The PDK used here is IHP SG13G2 with a modified .lib file: the timing, capacitance and power values were changed, while the .lef, .gds and wire RC files are unchanged. All results below are for the modified .lib, and differ from what the original PDK gives.

[src/rtl/fix_tx_framer.sv]
// fix_tx_framer: outbound FIX framer sitting between the engine transmit FIFO
// and the TCP offload engine. It forwards body bytes from a show-ahead FIFO,
// accumulates the FIX CheckSum (body byte sum mod 256), and then appends the
// trailer "10=NNN<DELIM>". Completed frames are counted.
//
// Ports:
//   clk, rst        single clock, asynchronous active-high reset
//   link_up_i       TOE connection up; only looked at in IDLE
//   fifo_empty_i    FIFO empty
//   fifo_data_i     FIFO head byte (valid when !fifo_empty_i)
//   fifo_last_i     head byte is the final body byte of a message
//   fifo_read_o     pop strobe (combinational)
//   tx_valid_o      tx_data_o holds a byte
//   tx_data_o       outbound byte
//   tx_last_o       byte is the trailer delimiter
//   tx_ready_i      TOE accepts the byte this cycle
//   busy_o          framer is not idle
//   msg_count_o     completed frames, wraps
module fix_tx_framer #(
  parameter logic [7:0] DELIM = 8'h3B,
  parameter int         CNT_W = 16
) (
  input  logic             clk,
  input  logic             rst,
  input  logic             link_up_i,
  input  logic             fifo_empty_i,
  input  logic [7:0]       fifo_data_i,
  input  logic             fifo_last_i,
  output logic             fifo_read_o,
  output logic             tx_valid_o,
  output logic [7:0]       tx_data_o,
  output logic             tx_last_o,
  input  logic             tx_ready_i,
  output logic             busy_o,
  output logic [CNT_W-1:0] msg_count_o
);

  typedef enum logic [3:0] {
    S_IDLE, S_BODY, S_T1, S_T0, S_EQ, S_D2, S_D1, S_D0, S_END
  } state_t;

  state_t           state_q;
  logic [7:0]       cs_q;
  logic [3:0]       h_q, t_q, u_q;
  logic             tx_valid_q;
  logic [7:0]       tx_data_q;
  logic             tx_last_q;
  logic [CNT_W-1:0] cnt_q;

  logic       slot_free;
  logic       pop;
  logic [7:0] cs_d;
  logic [7:0] h_d, t_d, u_d;

  // The output register can take a new byte when it is empty or being drained.
  assign slot_free = !tx_valid_q || tx_ready_i;
  assign pop       = (state_q == S_BODY) && slot_free && !fifo_empty_i;

  // Checksum including the byte being popped; the digits are only latched when
  // that byte is the last body byte, so they always describe the final sum.
  assign cs_d = cs_q + fifo_data_i;
  assign h_d  = cs_d / 8'd100;
  assign t_d  = (cs_d / 8'd10) % 8'd10;
  assign u_d  = cs_d % 8'd10;

  always_ff @(posedge clk or posedge rst) begin
    if (rst) begin
      state_q    <= S_IDLE;
      cs_q       <= 8'h00;
      h_q        <= 4'h0;
      t_q        <= 4'h0;
      u_q        <= 4'h0;
      tx_valid_q <= 1'b0;
      tx_data_q  <= 8'h00;
      tx_last_q  <= 1'b0;
      cnt_q      <= '0;
    end else begin
      case (state_q)
        S_IDLE: begin
          cs_q <= 8'h00;
          // The END byte may still be waiting for acceptance here.
          if (slot_free) tx_valid_q <= 1'b0;
          if (link_up_i && !fifo_empty_i) state_q <= S_BODY;
        end
        S_BODY: begin
          if (pop) begin
            tx_data_q  <= fifo_data_i;
            tx_valid_q <= 1'b1;
            tx_last_q  <= 1'b0;
            cs_q       <= cs_d;
            if (fifo_last_i) begin
              h_q     <= h_d[3:0];
              t_q     <= t_d[3:0];
              u_q     <= u_d[3:0];
              state_q <= S_T1;
            end
          end else if (slot_free) begin
            // FIFO starved: let the pending byte drain, leave a gap.
            tx_valid_q <= 1'b0;
          end
        end
        default: begin
          if (slot_free) begin
            tx_valid_q <= 1'b1;
            tx_last_q  <= 1'b0;
            case (state_q)
              S_T1: begin tx_data_q <= 8'h31;          state_q <= S_T0; end
              S_T0: begin tx_data_q <= 8'h30;          state_q <= S_EQ; end
              S_EQ: begin tx_data_q <= 8'h3D;          state_q <= S_D2; end
              S_D2: begin tx_data_q <= 8'h30 + {4'h0, h_q}; state_q <= S_D1; end
              S_D1: begin tx_data_q <= 8'h30 + {4'h0, t_q}; state_q <= S_D0; end
              S_D0: begin tx_data_q <= 8'h30 + {4'h0, u_q}; state_q <= S_END; end
              default: begin
                tx_data_q <= DELIM;
                tx_last_q <= 1'b1;
                cnt_q     <= cnt_q + 1'b1;
                state_q   <= S_IDLE;
              end
            endcase
          end
        end
      endcase
    end
  end

  assign fifo_read_o = pop;
  assign tx_valid_o  = tx_valid_q;
  assign tx_data_o   = tx_data_q;
  assign tx_last_o   = tx_last_q;
  assign busy_o      = (state_q != S_IDLE);
  assign msg_count_o = cnt_q;

endmodule

[config.mk]
export PLATFORM = ihp-sg13g2
export DESIGN_NAME = fix_tx_framer
export DESIGN_NICKNAME = d
export VERILOG_FILES = /design/src/rtl/fix_tx_framer.sv
export SDC_FILE = /design/constraint.sdc
export NUM_CORES = 1
export LEC_CHECK = 0
export BUFFER_PORTS_ARGS = -buffer_cell sg13g2_buf_4
export CAP_MARGIN = 10
export CELL_PAD_IN_SITES_DETAIL_PLACEMENT = 0
export CELL_PAD_IN_SITES_GLOBAL_PLACEMENT = 2
export CORE_MARGIN = 20
export CORE_UTILIZATION = 35
export DETAILED_ROUTE_END_ITERATION = 8
export HOLD_SLACK_MARGIN = 0.05
export LIB_FILES = /design/modified/sg13g2_stdcell_typ_1p20V_25C.lib
export PLACE_DENSITY = 0.84
export SKIP_CTS_REPAIR_TIMING = 1
export SYNTH_ARGS = -nofsm -noshare
export SYNTH_HDL_FRONTEND = slang
export SYNTH_SLANG_ARGS = --single-unit
[constraint.sdc]
create_clock -name clk -period 4.1 [get_ports clk]
set_clock_uncertainty 0.2 [all_clocks]
set_input_delay 1.025 -clock clk [delete_from_list [all_inputs] [get_ports clk]]
set_output_delay 1.025 -clock clk [all_outputs]
set_load 0.01 [all_outputs]
[ihp-sg13g2_excerpts/config.mk]
# Some lines of ihp-sg13g2/config.mk
# The design's config.mk overrides what is set with ?=.
export DONT_USE_CELLS += \
sg13g2_lgcp_1 \
sg13g2_sighold \
sg13g2_slgcp_1 \
sg13g2_dfrbp_2
export IO_PLACER_V ?= Metal2
export IO_PLACER_H ?= Metal3
export CORE_MARGIN ?= 17.5
export PLACE_DENSITY ?= 0.65
export MIN_ROUTING_LAYER    ?= Metal2
export MAX_ROUTING_LAYER    ?= Metal5
[ihp-sg13g2_excerpts/tech.lef]
# Some lines of ihp-sg13g2/lef/sg13g2_tech.lef
LAYER Metal2
  TYPE ROUTING ;
  DIRECTION VERTICAL ;
  PITCH 0.48 ;
  WIDTH 0.20 ;
END Metal2
LAYER Metal3
  TYPE ROUTING ;
  DIRECTION HORIZONTAL ;
  PITCH 0.42 ;
  WIDTH 0.20 ;
END Metal3
LAYER Metal4
  TYPE ROUTING ;
  DIRECTION VERTICAL ;
  PITCH 0.48 ;
  WIDTH 0.20 ;
END Metal4
LAYER Metal5
  TYPE ROUTING ;
  DIRECTION HORIZONTAL ;
  PITCH 0.42 ;
  WIDTH 0.20 ;
END Metal5
# Some lines of ihp-sg13g2/lef/sg13g2_stdcell.lef
SITE CoreSite
  CLASS CORE ;
  SIZE 0.48 BY 3.78 ;
END CoreSite
[ihp-sg13g2_excerpts/setRC.tcl]
# Some lines of ihp-sg13g2/setRC.tcl
# Resistance in kohm and capacitance in pF, per um of wire. Final timing uses extracted values instead.
set_layer_rc -layer Metal2 -resistance 2.53519E-03 -capacitance 1.69121E-04
set_layer_rc -layer Metal3 -resistance 1.54329E-03 -capacitance 1.82832E-04
set_layer_rc -layer Metal4 -resistance 6.31424E-04 -capacitance 1.66454E-04
set_layer_rc -layer Metal5 -resistance 6.84051E-04 -capacitance 8.57431E-05
set_wire_rc -signal -resistance 2.07259E-03 -capacitance 1.73072E-04
set_wire_rc -clock -resistance 2.48603E-03 -capacitance 1.44812E-04
[ihp-sg13g2_excerpts/modified/cells.lib]
/* modified .lib: these are not the original PDK's values */
/* An excerpt, not the whole library; the values are the modified ones that the flow read. Cells:
   for some kinds of gate, the type with the most instances after synthesis of the first run. Some
   cells of the worst setup path after synthesis of the first run are included. Delay tables are
   given for some arcs of that path, cut to the rows and columns near its slews and loads. Where
   several tables fit an arc's edges, the slowest sets its delay; tables that set no delay on this
   path are left out. Further tables are examples, with their first few index points only.
   Everything else is left out. */
/* /design/modified/sg13g2_stdcell_typ_1p20V_25C.lib (modified) */
library (sg13g2_stdcell_typ_1p20V_25C) {
  delay_model : table_lookup;
  capacitive_load_unit (1,pf);
  leakage_power_unit : "1pW";
  time_unit : "1ns";
  voltage_unit : "1V";
  nom_voltage : 1.2;
  power_lut_template (POWER_7x7ds1) {
    variable_1 : input_transition_time;
    variable_2 : total_output_net_capacitance;
  }
  lu_table_template (TIMING_DELAY_7x7ds1) {
    variable_1 : input_net_transition;
    variable_2 : total_output_net_capacitance;
  }
  power_lut_template (passive_POWER_7x1ds1) {
    variable_1 : input_transition_time;
  }
  cell (sg13g2_a21oi_1) {
    area : 9.072;
    cell_leakage_power : 84.713;
    pin (Y) {
      direction : "output";
      function : "!((A1*A2)+B1)";
    }
    pin (A1) {
      direction : "input";
      capacitance : 0.00418935;
      rise_capacitance : 0.00415043;
      fall_capacitance : 0.00422827;
    }
    pin (A2) {
      direction : "input";
      capacitance : 0.00423879;
      rise_capacitance : 0.00430319;
      fall_capacitance : 0.00417439;
    }
    pin (B1) {
      direction : "input";
      capacitance : 0.00400082;
      rise_capacitance : 0.00409883;
      fall_capacitance : 0.00390283;
    }
  }
  cell (sg13g2_a221oi_1) {
    area : 14.5152;
    pin (Y) {
      direction : "output";
      function : "!((A1*A2)+(B1*B2)+C1)";
      timing () {
        related_pin : "A1";
        timing_sense : negative_unate;
        timing_type : combinational;
        when : "(A2 * B1 * !B2 * !C1)";
        cell_rise (TIMING_DELAY_7x7ds1) {
          index_1 ("0.0186, 0.0966");
          index_2 ("0.001, 0.0234");
          values ( \
            "0.148438, 0.427216", \
            "0.18784, 0.469542" \
          );
        }
      }
      timing () {
        related_pin : "B2";
        timing_sense : negative_unate;
        timing_type : combinational;
        when : "(A1 * !A2 * B1 * !C1)";
        cell_rise (TIMING_DELAY_7x7ds1) {
          index_1 ("0.0186, 0.0966, 0.174");
          index_2 ("0.001, 0.0234, 0.039");
          values ( \
            "0.149197, 0.426591, 0.617373", \
            "0.189411, 0.46925, 0.660495", \
            "0.21891, 0.506434, 0.697911" \
          );
        }
      }
    }
    pin (A1) {
      direction : "input";
      capacitance : 0.0041235;
      rise_capacitance : 0.00408834;
      fall_capacitance : 0.00415867;
    }
    pin (A2) {
      direction : "input";
      capacitance : 0.00417343;
      rise_capacitance : 0.00424056;
      fall_capacitance : 0.00410632;
    }
    pin (B1) {
      direction : "input";
      capacitance : 0.0040651;
      rise_capacitance : 0.00405353;
      fall_capacitance : 0.00407666;
    }
    pin (B2) {
      direction : "input";
      capacitance : 0.00419862;
      rise_capacitance : 0.0042885;
      fall_capacitance : 0.00410876;
    }
    pin (C1) {
      direction : "input";
      capacitance : 0.0039697;
      rise_capacitance : 0.00407738;
      fall_capacitance : 0.00386202;
    }
  }
  cell (sg13g2_and2_1) {
    area : 9.072;
    cell_leakage_power : 119.721;
    pin (X) {
      direction : "output";
      function : "(A*B)";
      timing () {
        related_pin : "A";
        timing_sense : positive_unate;
        timing_type : combinational;
        cell_rise (TIMING_DELAY_7x7ds1) {
          index_1 ("0.0186, 0.0966");
          index_2 ("0.001, 0.0234");
          values ( \
            "0.0848608, 0.172905", \
            "0.126064, 0.215354" \
          );
        }
      }
    }
    pin (A) {
      direction : "input";
      capacitance : 0.00264426;
      rise_capacitance : 0.00264614;
      fall_capacitance : 0.00264237;
    }
    pin (B) {
      direction : "input";
      capacitance : 0.00263756;
      rise_capacitance : 0.00269308;
      fall_capacitance : 0.00258205;
    }
  }
  cell (sg13g2_buf_1) {
    area : 7.2576;
    cell_leakage_power : 113.627;
    pin (X) {
      direction : "output";
      function : "A";
    }
    pin (A) {
      direction : "input";
      capacitance : 0.0028066;
      rise_capacitance : 0.00284299;
      fall_capacitance : 0.00277022;
    }
  }
  cell (sg13g2_buf_8) {
    area : 23.5872;
    pin (X) {
      direction : "output";
      function : "A";
      timing () {
        related_pin : "A";
        timing_sense : positive_unate;
        timing_type : combinational;
        cell_fall (TIMING_DELAY_7x7ds1) {
          index_1 ("0.174, 0.3294");
          index_2 ("0.001, 0.1872");
          values ( \
            "0.169914, 0.263641", \
            "0.218517, 0.318891" \
          );
        }
      }
    }
    pin (A) {
      direction : "input";
      capacitance : 0.0106216;
      rise_capacitance : 0.010799;
      fall_capacitance : 0.0104442;
    }
  }
  cell (sg13g2_dfrbpq_1) {
    area : 48.9888;
    cell_leakage_power : 403.308;
    pin (Q) {
      direction : "output";
      function : "IQ";
      timing () {
        related_pin : "CLK";
        timing_sense : non_unate;
        timing_type : rising_edge;
        cell_rise (TIMING_DELAY_7x7ds1) {
          index_1 ("0.0186, 0.0966");
          index_2 ("0.001, 0.0234, 0.039");
          values ( \
            "0.159438, 0.225987, 0.270169", \
            "0.197761, 0.264896, 0.309197" \
          );
        }
      }
    }
    pin (CLK) {
      direction : "input";
      capacitance : 0.00321283;
      rise_capacitance : 0.00344445;
      fall_capacitance : 0.00294261;
      internal_power () {
        rise_power (passive_POWER_7x1ds1) {
          index_1 ("0.0186, 0.0966, 0.174");
          values ( \
            "0.0109363, 0.0105539, 0.01058" \
          );
        }
      }
    }
    pin (D) {
      direction : "input";
      capacitance : 0.00164676;
      rise_capacitance : 0.00163505;
      fall_capacitance : 0.00165848;
    }
    pin (RESET_B) {
      direction : "input";
      capacitance : 0.00590053;
      rise_capacitance : 0.00591204;
      fall_capacitance : 0.00589092;
    }
    ff (IQ,IQN) {
      clear : "RESET_B'";
      clocked_on : "CLK";
      next_state : "D";
    }
  }
  cell (sg13g2_inv_1) {
    area : 5.4432;
    cell_leakage_power : 64.8933;
    pin (Y) {
      direction : "output";
      function : "!(A)";
      timing () {
        related_pin : "A";
        timing_sense : negative_unate;
        timing_type : combinational;
        cell_rise (TIMING_DELAY_7x7ds1) {
          index_1 ("0.0186, 0.0966, 0.174");
          index_2 ("0.001, 0.0234, 0.039");
          values ( \
            "0.0185082, 0.0764072, 0.115323", \
            "0.0358501, 0.114641, 0.155108", \
            "0.0445134, 0.144927, 0.190113" \
          );
        }
      }
    }
    pin (A) {
      direction : "input";
      capacitance : 0.0028101;
      rise_capacitance : 0.00286082;
      fall_capacitance : 0.0027594;
    }
  }
  cell (sg13g2_mux2_1) {
    area : 18.144;
    cell_leakage_power : 278.363;
    pin (X) {
      direction : "output";
      function : "(!S*A0)+(S*A1)";
      timing () {
        related_pin : "A0";
        timing_sense : positive_unate;
        timing_type : combinational;
        cell_rise (TIMING_DELAY_7x7ds1) {
          index_1 ("0.0186, 0.0966, 0.174");
          index_2 ("0.001, 0.0234");
          values ( \
            "0.114311, 0.216491", \
            "0.165695, 0.268357", \
            "0.200662, 0.304616" \
          );
        }
      }
    }
    pin (A0) {
      direction : "input";
      capacitance : 0.0040318;
      rise_capacitance : 0.00409336;
      fall_capacitance : 0.00397022;
    }
    pin (A1) {
      direction : "input";
      capacitance : 0.00418268;
      rise_capacitance : 0.00424401;
      fall_capacitance : 0.00412136;
    }
    pin (S) {
      direction : "input";
      capacitance : 0.00732295;
      rise_capacitance : 0.00739006;
      fall_capacitance : 0.00725584;
    }
  }
  cell (sg13g2_nand2_1) {
    area : 7.2576;
    cell_leakage_power : 60.9342;
    pin (Y) {
      direction : "output";
      function : "!(A*B)";
    }
    pin (A) {
      direction : "input";
      capacitance : 0.00406916;
      rise_capacitance : 0.00412797;
      fall_capacitance : 0.00401035;
    }
    pin (B) {
      direction : "input";
      capacitance : 0.00419915;
      rise_capacitance : 0.0043654;
      fall_capacitance : 0.00403288;
    }
  }
  cell (sg13g2_nand4_1) {
    area : 10.8864;
    pin (Y) {
      direction : "output";
      function : "!(A*B*C*D)";
      timing () {
        related_pin : "A";
        timing_sense : negative_unate;
        timing_type : combinational;
        cell_rise (TIMING_DELAY_7x7ds1) {
          index_1 ("0.0186, 0.0966, 0.174");
          index_2 ("0.001, 0.0234");
          values ( \
            "0.0422443, 0.140666", \
            "0.0814142, 0.207697", \
            "0.100861, 0.26115" \
          );
        }
        cell_fall (TIMING_DELAY_7x7ds1) {
          index_1 ("0.0186, 0.0966");
          index_2 ("0.001, 0.0234, 0.039");
          values ( \
            "0.0885704, 0.366125, 0.556008", \
            "0.12909, 0.417727, 0.608321" \
          );
        }
      }
    }
    pin (A) {
      direction : "input";
      capacitance : 0.00404815;
      rise_capacitance : 0.00409248;
      fall_capacitance : 0.00400381;
    }
    pin (B) {
      direction : "input";
      capacitance : 0.00424458;
      rise_capacitance : 0.00438084;
      fall_capacitance : 0.0041083;
    }
    pin (C) {
      direction : "input";
      capacitance : 0.00427099;
      rise_capacitance : 0.00442517;
      fall_capacitance : 0.00411681;
    }
    pin (D) {
      direction : "input";
      capacitance : 0.00422907;
      rise_capacitance : 0.00440099;
      fall_capacitance : 0.00405716;
    }
  }
  cell (sg13g2_nor2_1) {
    area : 7.2576;
    cell_leakage_power : 83.7527;
    pin (Y) {
      direction : "output";
      function : "!(A+B)";
      timing () {
        related_pin : "A";
        timing_sense : negative_unate;
        timing_type : combinational;
        cell_fall (TIMING_DELAY_7x7ds1) {
          index_1 ("0.0186, 0.0966");
          index_2 ("0.001, 0.0234");
          values ( \
            "0.028919, 0.0881584", \
            "0.0591522, 0.141734" \
          );
        }
      }
    }
    pin (A) {
      direction : "input";
      capacitance : 0.00450021;
      rise_capacitance : 0.00445803;
      fall_capacitance : 0.00454239;
    }
    pin (B) {
      direction : "input";
      capacitance : 0.00432021;
      rise_capacitance : 0.0044293;
      fall_capacitance : 0.0042111;
    }
  }
  cell (sg13g2_o21ai_1) {
    area : 9.072;
    cell_leakage_power : 144.37;
    pin (Y) {
      direction : "output";
      function : "!((A1+A2)*B1)";
      timing () {
        related_pin : "A1";
        timing_sense : negative_unate;
        timing_type : combinational;
        cell_rise (TIMING_DELAY_7x7ds1) {
          index_1 ("0.0186, 0.0966, 0.174");
          index_2 ("0.001, 0.0234");
          values ( \
            "0.098257, 0.328732", \
            "0.140162, 0.376367", \
            "0.167409, 0.417135" \
          );
        }
      }
      internal_power () {
        related_pin : "B1";
        rise_power (POWER_7x7ds1) {
          index_1 ("0.0186, 0.0966");
          index_2 ("0.001, 0.0234");
          values ( \
            "0.00134639, 0.00175468", \
            "0.00122446, 0.00156704" \
          );
        }
      }
    }
    pin (A1) {
      direction : "input";
      capacitance : 0.00367499;
      rise_capacitance : 0.00377596;
      fall_capacitance : 0.00357402;
    }
    pin (A2) {
      direction : "input";
      capacitance : 0.00364125;
      rise_capacitance : 0.00384502;
      fall_capacitance : 0.00343749;
    }
    pin (B1) {
      direction : "input";
      capacitance : 0.0034985;
      rise_capacitance : 0.00359659;
      fall_capacitance : 0.00340041;
    }
  }
  cell (sg13g2_or2_1) {
    area : 9.072;
    cell_leakage_power : 71.2349;
    pin (X) {
      direction : "output";
      function : "(A+B)";
    }
    pin (A) {
      direction : "input";
      capacitance : 0.00237;
      rise_capacitance : 0.00236093;
      fall_capacitance : 0.00237906;
    }
    pin (B) {
      direction : "input";
      capacitance : 0.00220524;
      rise_capacitance : 0.002255;
      fall_capacitance : 0.00215546;
    }
  }
  cell (sg13g2_or3_1) {
    area : 12.7008;
    pin (X) {
      direction : "output";
      function : "(A+B+C)";
      timing () {
        related_pin : "A";
        timing_sense : positive_unate;
        timing_type : combinational;
        cell_rise (TIMING_DELAY_7x7ds1) {
          index_1 ("0.174, 0.3294, 0.6408, 1.263");
          index_2 ("0.001, 0.0234");
          values ( \
            "0.134571, 0.20439", \
            "0.175786, 0.248202", \
            "0.234089, 0.313202", \
            "0.312007, 0.404598" \
          );
        }
      }
    }
    pin (A) {
      direction : "input";
      capacitance : 0.00249046;
      rise_capacitance : 0.00250062;
      fall_capacitance : 0.00248031;
    }
    pin (B) {
      direction : "input";
      capacitance : 0.00242652;
      rise_capacitance : 0.0024618;
      fall_capacitance : 0.00239124;
    }
    pin (C) {
      direction : "input";
      capacitance : 0.00230696;
      rise_capacitance : 0.00239941;
      fall_capacitance : 0.00221451;
    }
  }
  cell (sg13g2_xnor2_1) {
    area : 14.5152;
    cell_leakage_power : 171.395;
    pin (Y) {
      direction : "output";
      function : "!(A^B)";
      timing () {
        related_pin : "A";
        timing_sense : non_unate;
        timing_type : combinational;
        cell_rise (TIMING_DELAY_7x7ds1) {
          index_1 ("0.0186, 0.0966");
          index_2 ("0.001, 0.0234, 0.039");
          values ( \
            "0.0522203, 0.178958, 0.265293", \
            "0.0786603, 0.20984, 0.296524" \
          );
        }
      }
      internal_power () {
        related_pin : "B";
        rise_power (POWER_7x7ds1) {
          index_1 ("0.0186, 0.0966, 0.174");
          index_2 ("0.001, 0.0234, 0.039");
          values ( \
            "0.00437506, 0.00435688, 0.00425762", \
            "0.00418961, 0.00427632, 0.00425525", \
            "0.00419268, 0.00428398, 0.00425374" \
          );
        }
      }
    }
    pin (A) {
      direction : "input";
      capacitance : 0.00545314;
      rise_capacitance : 0.00548533;
      fall_capacitance : 0.00542094;
    }
    pin (B) {
      direction : "input";
      capacitance : 0.00493566;
      rise_capacitance : 0.00495632;
      fall_capacitance : 0.004915;
    }
  }
}
# results with the modified .lib
## Yosys cells after proc, flatten, opt, wreduce, memory -nomap -nowiden

Index checks and enable logic that the tools add are counted.

- Word-level logic and storage cells: 69
- Input port bits: 14
- Register bits: 50

- Bitwise logic cells: 3
- Add/sub/neg operators: 5
- Equal/unequal tests: 10
- Muxes and demuxes: 20
- Reductions and logical operators: 18
- Divide/modulo/power cells: 4

Operator list:

| operator | count |
|---|---|
| $pmux 7 s6 | 1 |
| $pmux 8 s2 | 2 |
| $mux 8 | 3 |
| $pmux 4 s6 | 1 |
| $add 6x4->7 const A | 3 |
| $add 16x1->16 const B | 1 |
| $eq 4x3->1 const B | 4 |
| $mod 8x4->8 const B | 2 |
| $mux 4 | 4 |
| $reduce_and 3->1 | 3 |
| $add 8x8->8 | 1 |
| $div 8x4->8 const B | 1 |
| $div 8x7->8 const B | 1 |
| $eq 4x2->1 const B | 2 |
| $pmux 4 s2 | 1 |
| $mux 1 | 6 |
| $ne 2x2->1 const B | 3 |
| $reduce_or 6->1 | 1 |
| $eq 4x1->1 const B | 1 |
| $logic_not 4->1 | 1 |
| $pmux 1 s2 | 2 |
| $reduce_and 4->1 | 1 |
| $reduce_bool 2->1 | 2 |
| $reduce_bool 4->1 | 1 |
| other kinds (7) | 12 |

## Depth between registers and ports, before layout

Gate-level depths: netlist of the first run.

- Depth in word-level cells: 6
- Gate-level depth with buffers: 16
- Depth with buffers taken out: 11

## Worst setup path after synthesis of the first run

OpenSTA, ideal clock, no wires.

- Kind: input -> register
- Start: input fifo_data_i[0]
- End: register u_q[1]
- Slack: 0.168 ns
- Stages: 16
- Buffers on the path: 5
- Required time: 3.781 ns
- Arrival time: 3.613 ns
- Path through: buf_8 -> nand3_1 -> a221oi_1 -> buf_2 -> nor2_1 -> a221oi_1 -> or3_1 -> buf_8 -> buf_8 -> nand2_1 -> nand4_1 -> nand4_1 -> buf_8 -> or2_1 -> a221oi_1 -> or3_1

- Cells in the longest elaborated chain, start to end: 2

Ends and longest elaborated chain:

| item | RTL line | RTL |
|---|---|---|
| start, declared | 27 | `input logic [7:0] fifo_data_i,` |
| $add 8x8->8 | 61 | `assign cs_d = cs_q + fifo_data_i;` |
| $mod 8x4->8 | 64 | `assign u_d = cs_d % 8'd10;` |
| end signal, assigned | 94 | `u_q <= u_d[3:0];` |
| end, declared | 44 | `logic [3:0] h_q, t_q, u_q;` |

No other way between the ends.
A chain may end at the register's enable or synchronous reset.

## Worst setup path after layout of the first run

- Start: input fifo_data_i[0]
- End: register u_q[2]

The elaborated chain is that of the path after synthesis.

## The excerpt's cells in the synthesized netlist of the first run

Instances and area:

| library cell | count | total area (sq um) |
|---|---|---|
| dfrbpq_1 | 48 | 2351.5 |
| o21ai_1 | 37 | 335.7 |
| nand2_1 | 33 | 239.5 |
| nor2_1 | 26 | 188.7 |
| a21oi_1 | 23 | 208.7 |
| inv_1 | 22 | 119.8 |
| buf_1 | 20 | 145.2 |
| xnor2_1 | 18 | 261.3 |
| and2_1 | 16 | 145.2 |
| or2_1 | 9 | 81.6 |
| mux2_1 | 6 | 108.9 |
| nand4_1 | 6 | 65.3 |
| buf_8 | 5 | 117.9 |
| a221oi_1 | 5 | 72.6 |
| or3_1 | 4 | 50.8 |
| types not in the excerpt (19) | 137 | 1537.8 |
| all cells | 415 | 6030.2 |

## Worst setup path after synthesis of the first run, arc by arc

OpenSTA, ideal clock, no wires.

- Kind: input -> register
- Arrival at the input port: 1.0250 ns

Arcs:

| library cell | timing arc | edge in and out | input transition (ns) | fanout | output load (pF) | cell delay (ns) | output arrival (ns) |
|---|---|---|---|---|---|---|---|
| buf_8 | A to X | rise to rise | 0.0000 | 7 | 0.0288 | 0.0785 | 1.1035 |
| nand3_1 | A to Y | rise to fall | 0.0367 | 3 | 0.0108 | 0.1714 | 1.2749 |
| a221oi_1 | A2 to Y | fall to rise | 0.1849 | 1 | 0.0033 | 0.2678 | 1.5426 |
| buf_2 | A to X | rise to rise | 0.1640 | 8 | 0.0258 | 0.2092 | 1.7518 |
| nor2_1 | A to Y | rise to fall | 0.0914 | 1 | 0.0042 | 0.0686 | 1.8204 |
| a221oi_1 | A1 to Y | fall to rise | 0.0436 | 3 | 0.0134 | 0.3162 | 2.1366 |
| or3_1 | A to X | rise to rise | 0.3326 | 1 | 0.0108 | 0.2081 | 2.3447 |
| buf_8 | A to X | rise to rise | 0.0627 | 3 | 0.0178 | 0.1141 | 2.4588 |
| buf_8 | A to X | rise to rise | 0.0334 | 10 | 0.0431 | 0.1082 | 2.5670 |
| nand2_1 | A to Y | rise to fall | 0.0480 | 1 | 0.0040 | 0.0811 | 2.6480 |
| nand4_1 | A to Y | fall to rise | 0.0890 | 1 | 0.0041 | 0.0947 | 2.7427 |
| nand4_1 | A to Y | rise to fall | 0.0910 | 1 | 0.0104 | 0.2476 | 2.9902 |
| buf_8 | A to X | fall to fall | 0.2414 | 7 | 0.0253 | 0.2036 | 3.1938 |
| or2_1 | B to X | fall to fall | 0.0469 | 2 | 0.0081 | 0.1195 | 3.3134 |
| a221oi_1 | B2 to Y | fall to rise | 0.0441 | 1 | 0.0025 | 0.1805 | 3.4939 |
| or3_1 | B to X | rise to rise | 0.1414 | 1 | 0.0016 | 0.1188 | 3.6127 |

- Arrival time: 3.6127 ns
- Required time: 3.7810 ns
- Slack: 0.1683 ns

# results with the modified .lib
==> flow_summary.ini, run 1 <==
[power_and_ir_drop]
pwr-share-seq_pct = 40.4
netSwitchingFraction_pct = 46.6
powerDensity_nw_per_um2 = 329
p_leak_nw = 576
p_comb_share_pct = 52.7
p_int_mw = 1.19
power_mw = 2.23
ir_drop_mv = 10.0
p_sw_mw = 1.04
clkPwrFrac_pct = 6.9

[global_route]
grt_pass1_wl_microns = 19000
track_usage_pct = 5.52
first_global_vias = 3080
gr-total-overflow = 0
antenna_found_initial = 0
grt_max_degree = 9

[cts]
root_buffer = buf_4
cts.clk_slew.worst_paths_ns = 0.06
clock_sinks = 48
cts_tree = built
cts_buffer_depth = 2
numCtsBuffers = 9
htreeDepth = 3
clk_latency_ns = 0.34

[timing]
rsz0062_at_grt = false
fin_crit_sh_pct = 94.1
hold_viol = 0
tightestPinTransition_ns = 0.466
finalHoldWorstSlack_ns = 0.100
min_period_ns = 3.86
fmax_ghz = 0.259
setup_viol = 0
tns_ns = 0
slew_violations = 0
drv_fanout = 0
relSlewSlack_pct = 81.4

[critical_path]
critPathMaxFanout = 8
required_ns = 4.10
r2r_cells = 13
arrival_ns = 3.86
r2r_setup_slack_ns = 0.72
r2r_start = cs_q[0]
start_kind = input port
r2r_end = u_q[2]
critPathKind = input port to register
worstSetupEndpointType = register

[die]
design.core.area_sq_um = 16800
start_util_pct = 35.8
tapCellCount = 0
die_area_sq_um = 29300
rows = 34
ios = 42
die_h_microns = 171
die_w_microns = 171

[final_layout]
finalNetCount = 496
fin_cells = 480
antenna_cells = 0
drive_gt1_share_pct = 14.0
area_growth_pct = 12.4

[detailed_routing]
vias = 3108
wl_per_cell_microns = 24.5
drtAntennaViolNets = 0
routed_wl_microns = 11700
drcViolationCount = 0
vias_per_cell = 6.48
firstDrtPassIters = 5
drt_iter0_drc = 140

[logic_synthesis]
ys_seq_area_share_pct = 39.0
ys_ff_latch = 48
synthCells = 415
synth.largest_area_cell = dfrbpq_1
synth.net_count = 429
synth.area.top_cells = dfrbpq_1 39%, o21ai_1 5.6%, xnor2_1 4.3%
syn-mean-instance-area_sq_um = 14.5
yosysMostFrequentCell = dfrbpq_1
synth_top_area_share_pct = 39.0
synth_cell_type_count = 34
synth_top_flop_cell = dfrbpq_1
yosys_warnings = 1
synth_common_cells = 48 x dfrbpq_1, 37 x o21ai_1, 33 x nand2_1
synth_area_sq_um = 6030

[flow_run]
drv_cap = 0

[hold_path]
min_path_type = register to register
min_to = msg_count_o[15]
hold_path_depth = 1
min-delay-start = msg_count_o[15]

[place]
dp_hpwl_microns = 9530
place_inst = 471
io_buffers = 41
place_congestion = 0.458

[outcome]
status = finished clean
worst max-delay path by stage:
stage              startpoint  endpoint  cells past startpoint
6_report       fifo_data_i[0]    u_q[2]                     14
5_1_grt        fifo_data_i[0]    t_q[3]                     14
4_1_cts        fifo_data_i[0]    u_q[3]                     14
3_5_place_dp   fifo_data_i[0]    u_q[3]                     14
3_3_place_gp   fifo_data_i[0]    u_q[3]                     14
2_1_floorplan  fifo_data_i[0]    u_q[1]                     16
sequential cells by signal, indices dropped and copies added (netlist names):
| register | count |
|---|---|
| h_q | 2 |
| u_q | 4 |
| msg_count_o | 16 |
| cs_q | 8 |
| tx_last_o | 1 |
| tx_data_o | 8 |
| state_q | 4 |
| tx_valid_o | 1 |
| t_q | 4 |
per-layer routing:
metal,wire length [microns],GRT usage (%),share of wire [%],vias to the layer above
Metal1,-,-,-,1612
Metal3,5560,9.04,47,58
Metal2,5890,13.4,50,1438
Metal5,0,0,0,-
Metal4,289,0.173,2.5,0
worst max-delay path, stage by stage:
cell and delay, ns:
buf_4 0.11, nand3_1 0.16, a221oi_1 0.31, buf_2 0.26
nor2_1 0.09, a221oi_1 0.40, nor3_2 0.23, buf_2 0.23
nor4_1 0.25, nor4_2 0.15, and2_1 0.15, mux2_1 0.18
mux2_1 0.20, a22oi_1 0.13
final cells by class:
type | count | area, sq um
Fill cell | 1080 | 10100
Multi-Input combinational cell | 308 | 3180
Sequential cell | 48 | 2350
Timing Repair Buffer | 93 | 996
Clock buffer | 9 | 131
Inverter | 22 | 120
cell usage in the layout, fill, tap and decap left out, types with 18 or more instances in the layout:
| cell | Yosys | final |
|---|---|---|
| buf_1 | 20 | 45 |
| dfrbpq_1 | 48 | 48 |
| buf_4 | 1 | 52 |
| nand2_1 | 33 | 33 |
| nor2_1 | 26 | 26 |
| inv_1 | 22 | 22 |
| a21oi_1 | 23 | 23 |
| a22oi_1 | 22 | 22 |
| xnor2_1 | 18 | 18 |
| o21ai_1 | 37 | 37 |
| nand3_1 | 24 | 24 |
through the flow:
step           instance area, sq um  utilization [%]  setup slack [ns]
3_3_place_gp                   6650             39.5           -0.0182
4_1_cts                        6780             40.3             0.285
2_1_floorplan                  6030                -             0.168
3_5_place_dp                   6650             39.5           -0.0836
5_1_grt                        6780             40.3            0.0458
6_report                       6780             40.3             0.242
power groups by stage:
stage	logic, mW	clock network [mW]	registers (mW)
finish	1.17	0.154	0.900
global placement	1.17	0	0.912
global route	1.31	0.177	0.914
floorplan	0.917	0	0.890
detailed placement	1.17	0	0.912
CTS	1.18	0.161	0.901
cell families (layout without fill, tap and decap cells):
kind of cell	count (synthesis)	after routing	share of synthesized area [%]
buffers and inverters	59	124	8.24
DFF	48	48	39.0
muxes	6	6	1.81
xor gates and xnor gates	33	33	7.94
and+or+nand+nor	176	176	27.6
AOI/OAI and AO/OA	93	93	15.5
Power figures use the tool's default switching activity.
==> inputs of run 2 (changes only) <==
--- a/config.mk
+++ b/config.mk
@@ -10,11 +10,11 @@
 export CELL_PAD_IN_SITES_DETAIL_PLACEMENT = 0
 export CELL_PAD_IN_SITES_GLOBAL_PLACEMENT = 2
 export CORE_MARGIN = 20
-export CORE_UTILIZATION = 35
+export CORE_UTILIZATION = 38
 export DETAILED_ROUTE_END_ITERATION = 8
 export HOLD_SLACK_MARGIN = 0.05
 export LIB_FILES = /design/modified/sg13g2_stdcell_typ_1p20V_25C.lib
-export PLACE_DENSITY = 0.84
+export PLACE_DENSITY = 0.86
 export SKIP_CTS_REPAIR_TIMING = 1
 export SYNTH_ARGS = -nofsm -noshare
 export SYNTH_HDL_FRONTEND = slang
==> constraint.sdc (replaced) <==
create_clock -name clk -period 3.6 [get_ports clk]
set_clock_uncertainty 0.2 [all_clocks]
set_input_delay 0.9 -clock clk [delete_from_list [all_inputs] [get_ports clk]]
set_output_delay 0.9 -clock clk [all_outputs]
set_load 0.01 [all_outputs]
# results with the modified .lib
==> run 2 against run 1 <==
Against the previous run:
- the flow now finishes with violations (negative setup slack)
- total power up 22%
- register-to-register slack worse by 0.48 ns
- hold slack better by 0.0088 ns
- critical path type unchanged
- die area down 6.1%
- sequential power up 13%
- non-clock buffer count up 44
- flip-flop and latch count unchanged
- via count up 4.3%
==> flow_summary.ini, run 2 (synthesized netlist as in run 1, its figures left out) <==
[outcome]
status = complete, but fails checks
violations = negative setup slack

[die]
die_area_sq_um = 27500
rows = 32
die_h_microns = 166
start_util_pct = 39.6
tapCellCount = 0
ios = 42
die_w_microns = 166
design.core.area_sq_um = 15200

[timing]
fin_crit_sh_pct = 101
fmax_ghz = 0.276
setup_ws_ns = -0.0201
min_period_ns = 3.62
hold_viol = 0
setup_viol = 1
tightestPinTransition_ns = 0.465
drv_fanout = 0
rsz0062_at_grt = true
slew_violations = 0
relSlewSlack_pct = 81.5

[cts]
htreeDepth = 3
cts.clk_slew.worst_paths_ns = 0.07
clock_sinks = 48
cts_tree = built
numCtsBuffers = 9
cts_buffer_depth = 2
clk_latency_ns = 0.35
root_buffer = buf_4

[critical_path]
critPathMaxFanout = 8
worstSetupEndpointType = register
arrival_ns = 3.65
critPathKind = input port to register
start_kind = input port
required_ns = 3.63

[detailed_routing]
wl_per_cell_microns = 23.2
firstDrtPassIters = 4
vias = 3243
drt_iter0_drc = 146
drtAntennaViolNets = 0
vias_per_cell = 6.19
drcViolationCount = 0
routed_wl_microns = 12100

[final_layout]
fin_util_pct = 47.5
mostFrequentLayoutCell = buf_1
area_growth_pct = 19.8
antenna_cells = 0
fill_cells = 910
final_cell_mix = 78 x buf_1, 51 x buf_4, 48 x dfrbpq_1
drive_gt1_share_pct = 17.4
largest_reg_flops = 16
finalNetCount = 540
finalInstanceArea_sq_um = 7220

[global_route]
first_global_vias = 3186
track_usage_pct = 5.86
grt_pass1_wl_microns = 19400
gr-total-overflow = 0
antenna_found_initial = 0
grt_max_degree = 9

[place]
dp_hpwl_microns = 9560
place_congestion = 0.517
post_dp_cell_area_sq_um = 6920
io_buffers = 41

[power_and_ir_drop]
p_leak_nw = 472
ir_drop_mv = 3.05
powerDensity_nw_per_um2 = 375

[flow_run]
drv_cap = 0

[hold_path]
min_path_type = register to register
==> run 2: cell types whose count changed in the layout (fill, tap and decap cells not counted), sizes merged <==
cell / before / now
buf: 102 / 146
==> run 2: final timing paths <==
| kind | startpoint | endpoint | slack [ns] | depth (start not counted) |
|---|---|---|---|---|
| worst max-delay path | fifo_data_i[0] | u_q[1] | -0.02 | 14 |
| worst min-delay path | msg_count_o[15] | msg_count_o[15] | 0.11 | 1 |
| worst max register to register | cs_q[0] | u_q[1] | 0.24 | 13 |
| worst min register to register | msg_count_o[15] | msg_count_o[15] | 0.11 | 1 |
| max in group asynchronous | rst | t_q[2] | 1.61 | 4 |
| min in group asynchronous | rst | cs_q[2] | 0.71 | 2 |
==> run 2: worst max-delay path: stages <==
cell and delay, ns:
buf_16 0.07, nand3_1 0.14, a221oi_1 0.29, buf_2 0.25
or3_2 0.13, a22oi_1 0.18, nor3_2 0.35, buf_2 0.28
nand3_1 0.22, nand2_2 0.15, nor3_2 0.08, o21ai_1 0.24
and4_1 0.27, or3_1 0.10
==> run 2: cell type report <==
class | count | area (sq um) | area share, %
Clock buffer | 9 | 131 | 1.81
Inverter | 22 | 120 | 1.66
Multi-Input combinational cell | 308 | 3240 | 44.9
Sequential cell | 48 | 2350 | 32.6
Timing Repair Buffer | 137 | 1380 | 19.1
==> run 2: stage by stage <==
step | setup slack [ns] | hold slack [ns] | setup TNS, ns | total power [mW] | instances
after detailed placement | -0.397 | 0.0918 | -2.53 | 2.45 | 504
after floorplan | -0.119 | 0.0885 | -0.384 | 2.08 | 415
after CTS | -0.0311 | 0.115 | -0.0311 | 2.64 | 513
after global routing | -0.179 | 0.130 | -0.545 | 2.91 | 524
after global placement | -0.334 | 0.0838 | -2.21 | 2.45 | 504
final | -0.0201 | 0.109 | -0.0201 | 2.71 | 524
==> run 2: report_power, final <==
group / internal [mW] / switching (mW)
clock: 0.0568 / 0.126
sequential: 0.926 / 0.0938
combinational: 0.453 / 1.05
==> run 2: per-layer routing <==
layer	wire (microns)	GRT usage, %
Metal5	0	0
Metal3	5540	9.73
Metal4	207	0
Metal2	6400	14.2
==> inputs of run 3 (changes only) <==
--- a/config.mk
+++ b/config.mk
@@ -14,6 +14,7 @@
 export DETAILED_ROUTE_END_ITERATION = 8
 export HOLD_SLACK_MARGIN = 0.05
 export LIB_FILES = /design/modified/sg13g2_stdcell_typ_1p20V_25C.lib
+export MAX_ROUTING_LAYER = Metal4
 export PLACE_DENSITY = 0.86
 export SKIP_CTS_REPAIR_TIMING = 1
 export SYNTH_ARGS = -nofsm -noshare
# results with the modified .lib
==> run 3 against run 2 <==
Against the previous run:
- the run now ends clean
- total power decreased by 0.19%
- register-to-register slack improved by 0.06 ns
- final cell count increased by 0.19%
- first-iteration DRC count decreased by 2.7%
- worst setup slack improved by 0.056 ns
- largest cell class unchanged
- clock power about the same
- combinational power about the same
- die area unchanged
==> flow_summary.ini, run 3 (synthesized netlist as in run 1, its figures left out) <==
[detailed_routing]
routed_wl_microns = 12100
vias = 3263
wl_per_cell_microns = 23.1
drtAntennaViolNets = 0
firstDrtPassIters = 4
drcViolationCount = 0
vias_per_cell = 6.22
drt_iter0_drc = 142

[timing]
relSlewSlack_pct = 81.5
rsz0062_at_grt = true
fin_crit_sh_pct = 99.0
slew_violations = 0
drv_fanout = 0
min_period_ns = 3.56
setup_viol = 0
fmax_ghz = 0.281
tightestPinTransition_ns = 0.465
hold_viol = 0
tns_ns = 0

[die]
rows = 32
start_util_pct = 39.6
die_area_sq_um = 27500
design.core.area_sq_um = 15200
ios = 42
die_w_microns = 166
tapCellCount = 0
die_h_microns = 166

[flow_run]
drv_cap = 0

[cts]
cts.clk_slew.worst_paths_ns = 0.07
root_buffer = buf_4
cts_buffer_depth = 2
clock_sinks = 48
clk_latency_ns = 0.35
cts_tree = built
htreeDepth = 3
numCtsBuffers = 9

[final_layout]
drive_gt1_share_pct = 17.3
fin_cells = 525
fin_util_pct = 47.6
largest_reg_flops = 16
area_growth_pct = 20.0
final_cell_mix = 79 x buf_1, 50 x buf_4, 48 x dfrbpq_1
mostFrequentLayoutCell = buf_1
antenna_cells = 0
finalNetCount = 541

[critical_path]
worstSetupEndpointType = register
critPathKind = input port to register
critPathTopFamily = simple AND/OR/NAND/NOR gates
required_ns = 3.63
slowest_stage = nor3_2
arrival_ns = 3.60
start_kind = input port
critPathBufInv = 3
max_stage_delay_ns = 0.33
cp_cell_sequence = buf_16 -> nand3_1 -> a221oi_1 -> buf_2 -> or3_2 -> a22oi_1 -> nor3_2 -> buf_2 -> nand3_1 -> nand2_2 -> nor3_2 -> o21ai_1 -> and4_1 -> or3_1
critPathMaxFanout = 8

[global_route]
grt_max_degree = 9
gr-total-overflow = 0
antenna_found_initial = 0
first_global_vias = 3198
track_usage_pct = 8.17
grt_pass1_wl_microns = 19400

[power_and_ir_drop]
p_int_mw = 1.44
netSwitchingFraction_pct = 46.8
ir_drop_mv = 3.04
clkPwrFrac_pct = 6.8
p_leak_nw = 473
p_sw_mw = 1.27
p_comb_share_pct = 55.5
powerDensity_nw_per_um2 = 374
pwr-share-seq_pct = 37.7

[outcome]
status = finished clean

[place]
io_buffers = 41
place_congestion = 0.640
place_inst = 504
dp_hpwl_microns = 9560

[hold_path]
min_path_type = register to register
run 3: changes by cell type in the layout (fill, tap and decap cells not counted):
cell | before | now
buf_8 | 1 | 2
buf_4 | 51 | 50
buf_1 | 78 | 79
run 3: worst paths after layout:
kind,slack [ns],depth (start not counted),to,startpoint
max,0.04,14,u_q[1],fifo_data_i[0]
min,0.11,1,msg_count_o[15],msg_count_o[15]
max reg2reg,0.30,13,u_q[1],cs_q[0]
min reg2reg,0.11,1,msg_count_o[15],msg_count_o[15]
max in group asynchronous,1.62,4,t_q[1],rst
min in group asynchronous,0.71,2,cs_q[2],rst
run 3: through the flow:
step / hold WS, ns / area (sq um) / power [mW] / setup WS, ns
2_1_floorplan: 0.0885 / 6100 / 2.08 / -0.119
3_3_place_gp: 0.0838 / 6920 / 2.45 / -0.334
3_5_place_dp: 0.0918 / 6920 / 2.45 / -0.397
4_1_cts: 0.115 / 7050 / 2.64 / -0.0311
5_1_grt: 0.130 / 7240 / 2.91 / -0.140
6_report: 0.108 / 7240 / 2.70 / 0.0355
run 3: final cells by class:
cell class,count,area [sq um]
clock buffers,9,131
fillers,905,7970
multi-input cells,308,3240
repair buffers,138,1400
flip-flops and latches,48,2350
inverters,22,120
run 3: worst register-to-register path, stage by stage (launching register included):
cell and delay, ns:
dfrbpq_1 0.28, nand3_1 0.22, a221oi_1 0.29, buf_2 0.24, or3_2 0.13, a22oi_1 0.16, nor3_2 0.33, buf_2 0.27
nand3_1 0.22, nand2_2 0.15, nor3_2 0.09, o21ai_1 0.24, and4_1 0.27, or3_1 0.10
run 3: per-layer routing:
layer / GRT usage (%) / wire (microns) / share of wire, % / vias to the layer above
Metal5: - / 0 / 0 / -
Metal4: 0 / 195 / 1.6 / 0
Metal3: 9.72 / 5530 / 46 / 58
Metal2: 14.3 / 6400 / 53 / 1502
Metal1: - / - / - / 1703
run 3: power by group through the flow:
stage          combinational (mW)  clock [mW]  sequential, mW
2_1_floorplan                1.07           0            1.01
3_3_place_gp                 1.41           0            1.03
3_5_place_dp                 1.42           0            1.03
4_1_cts                      1.43       0.189            1.02
5_1_grt                      1.67       0.209            1.03
6_report                     1.50       0.183            1.02
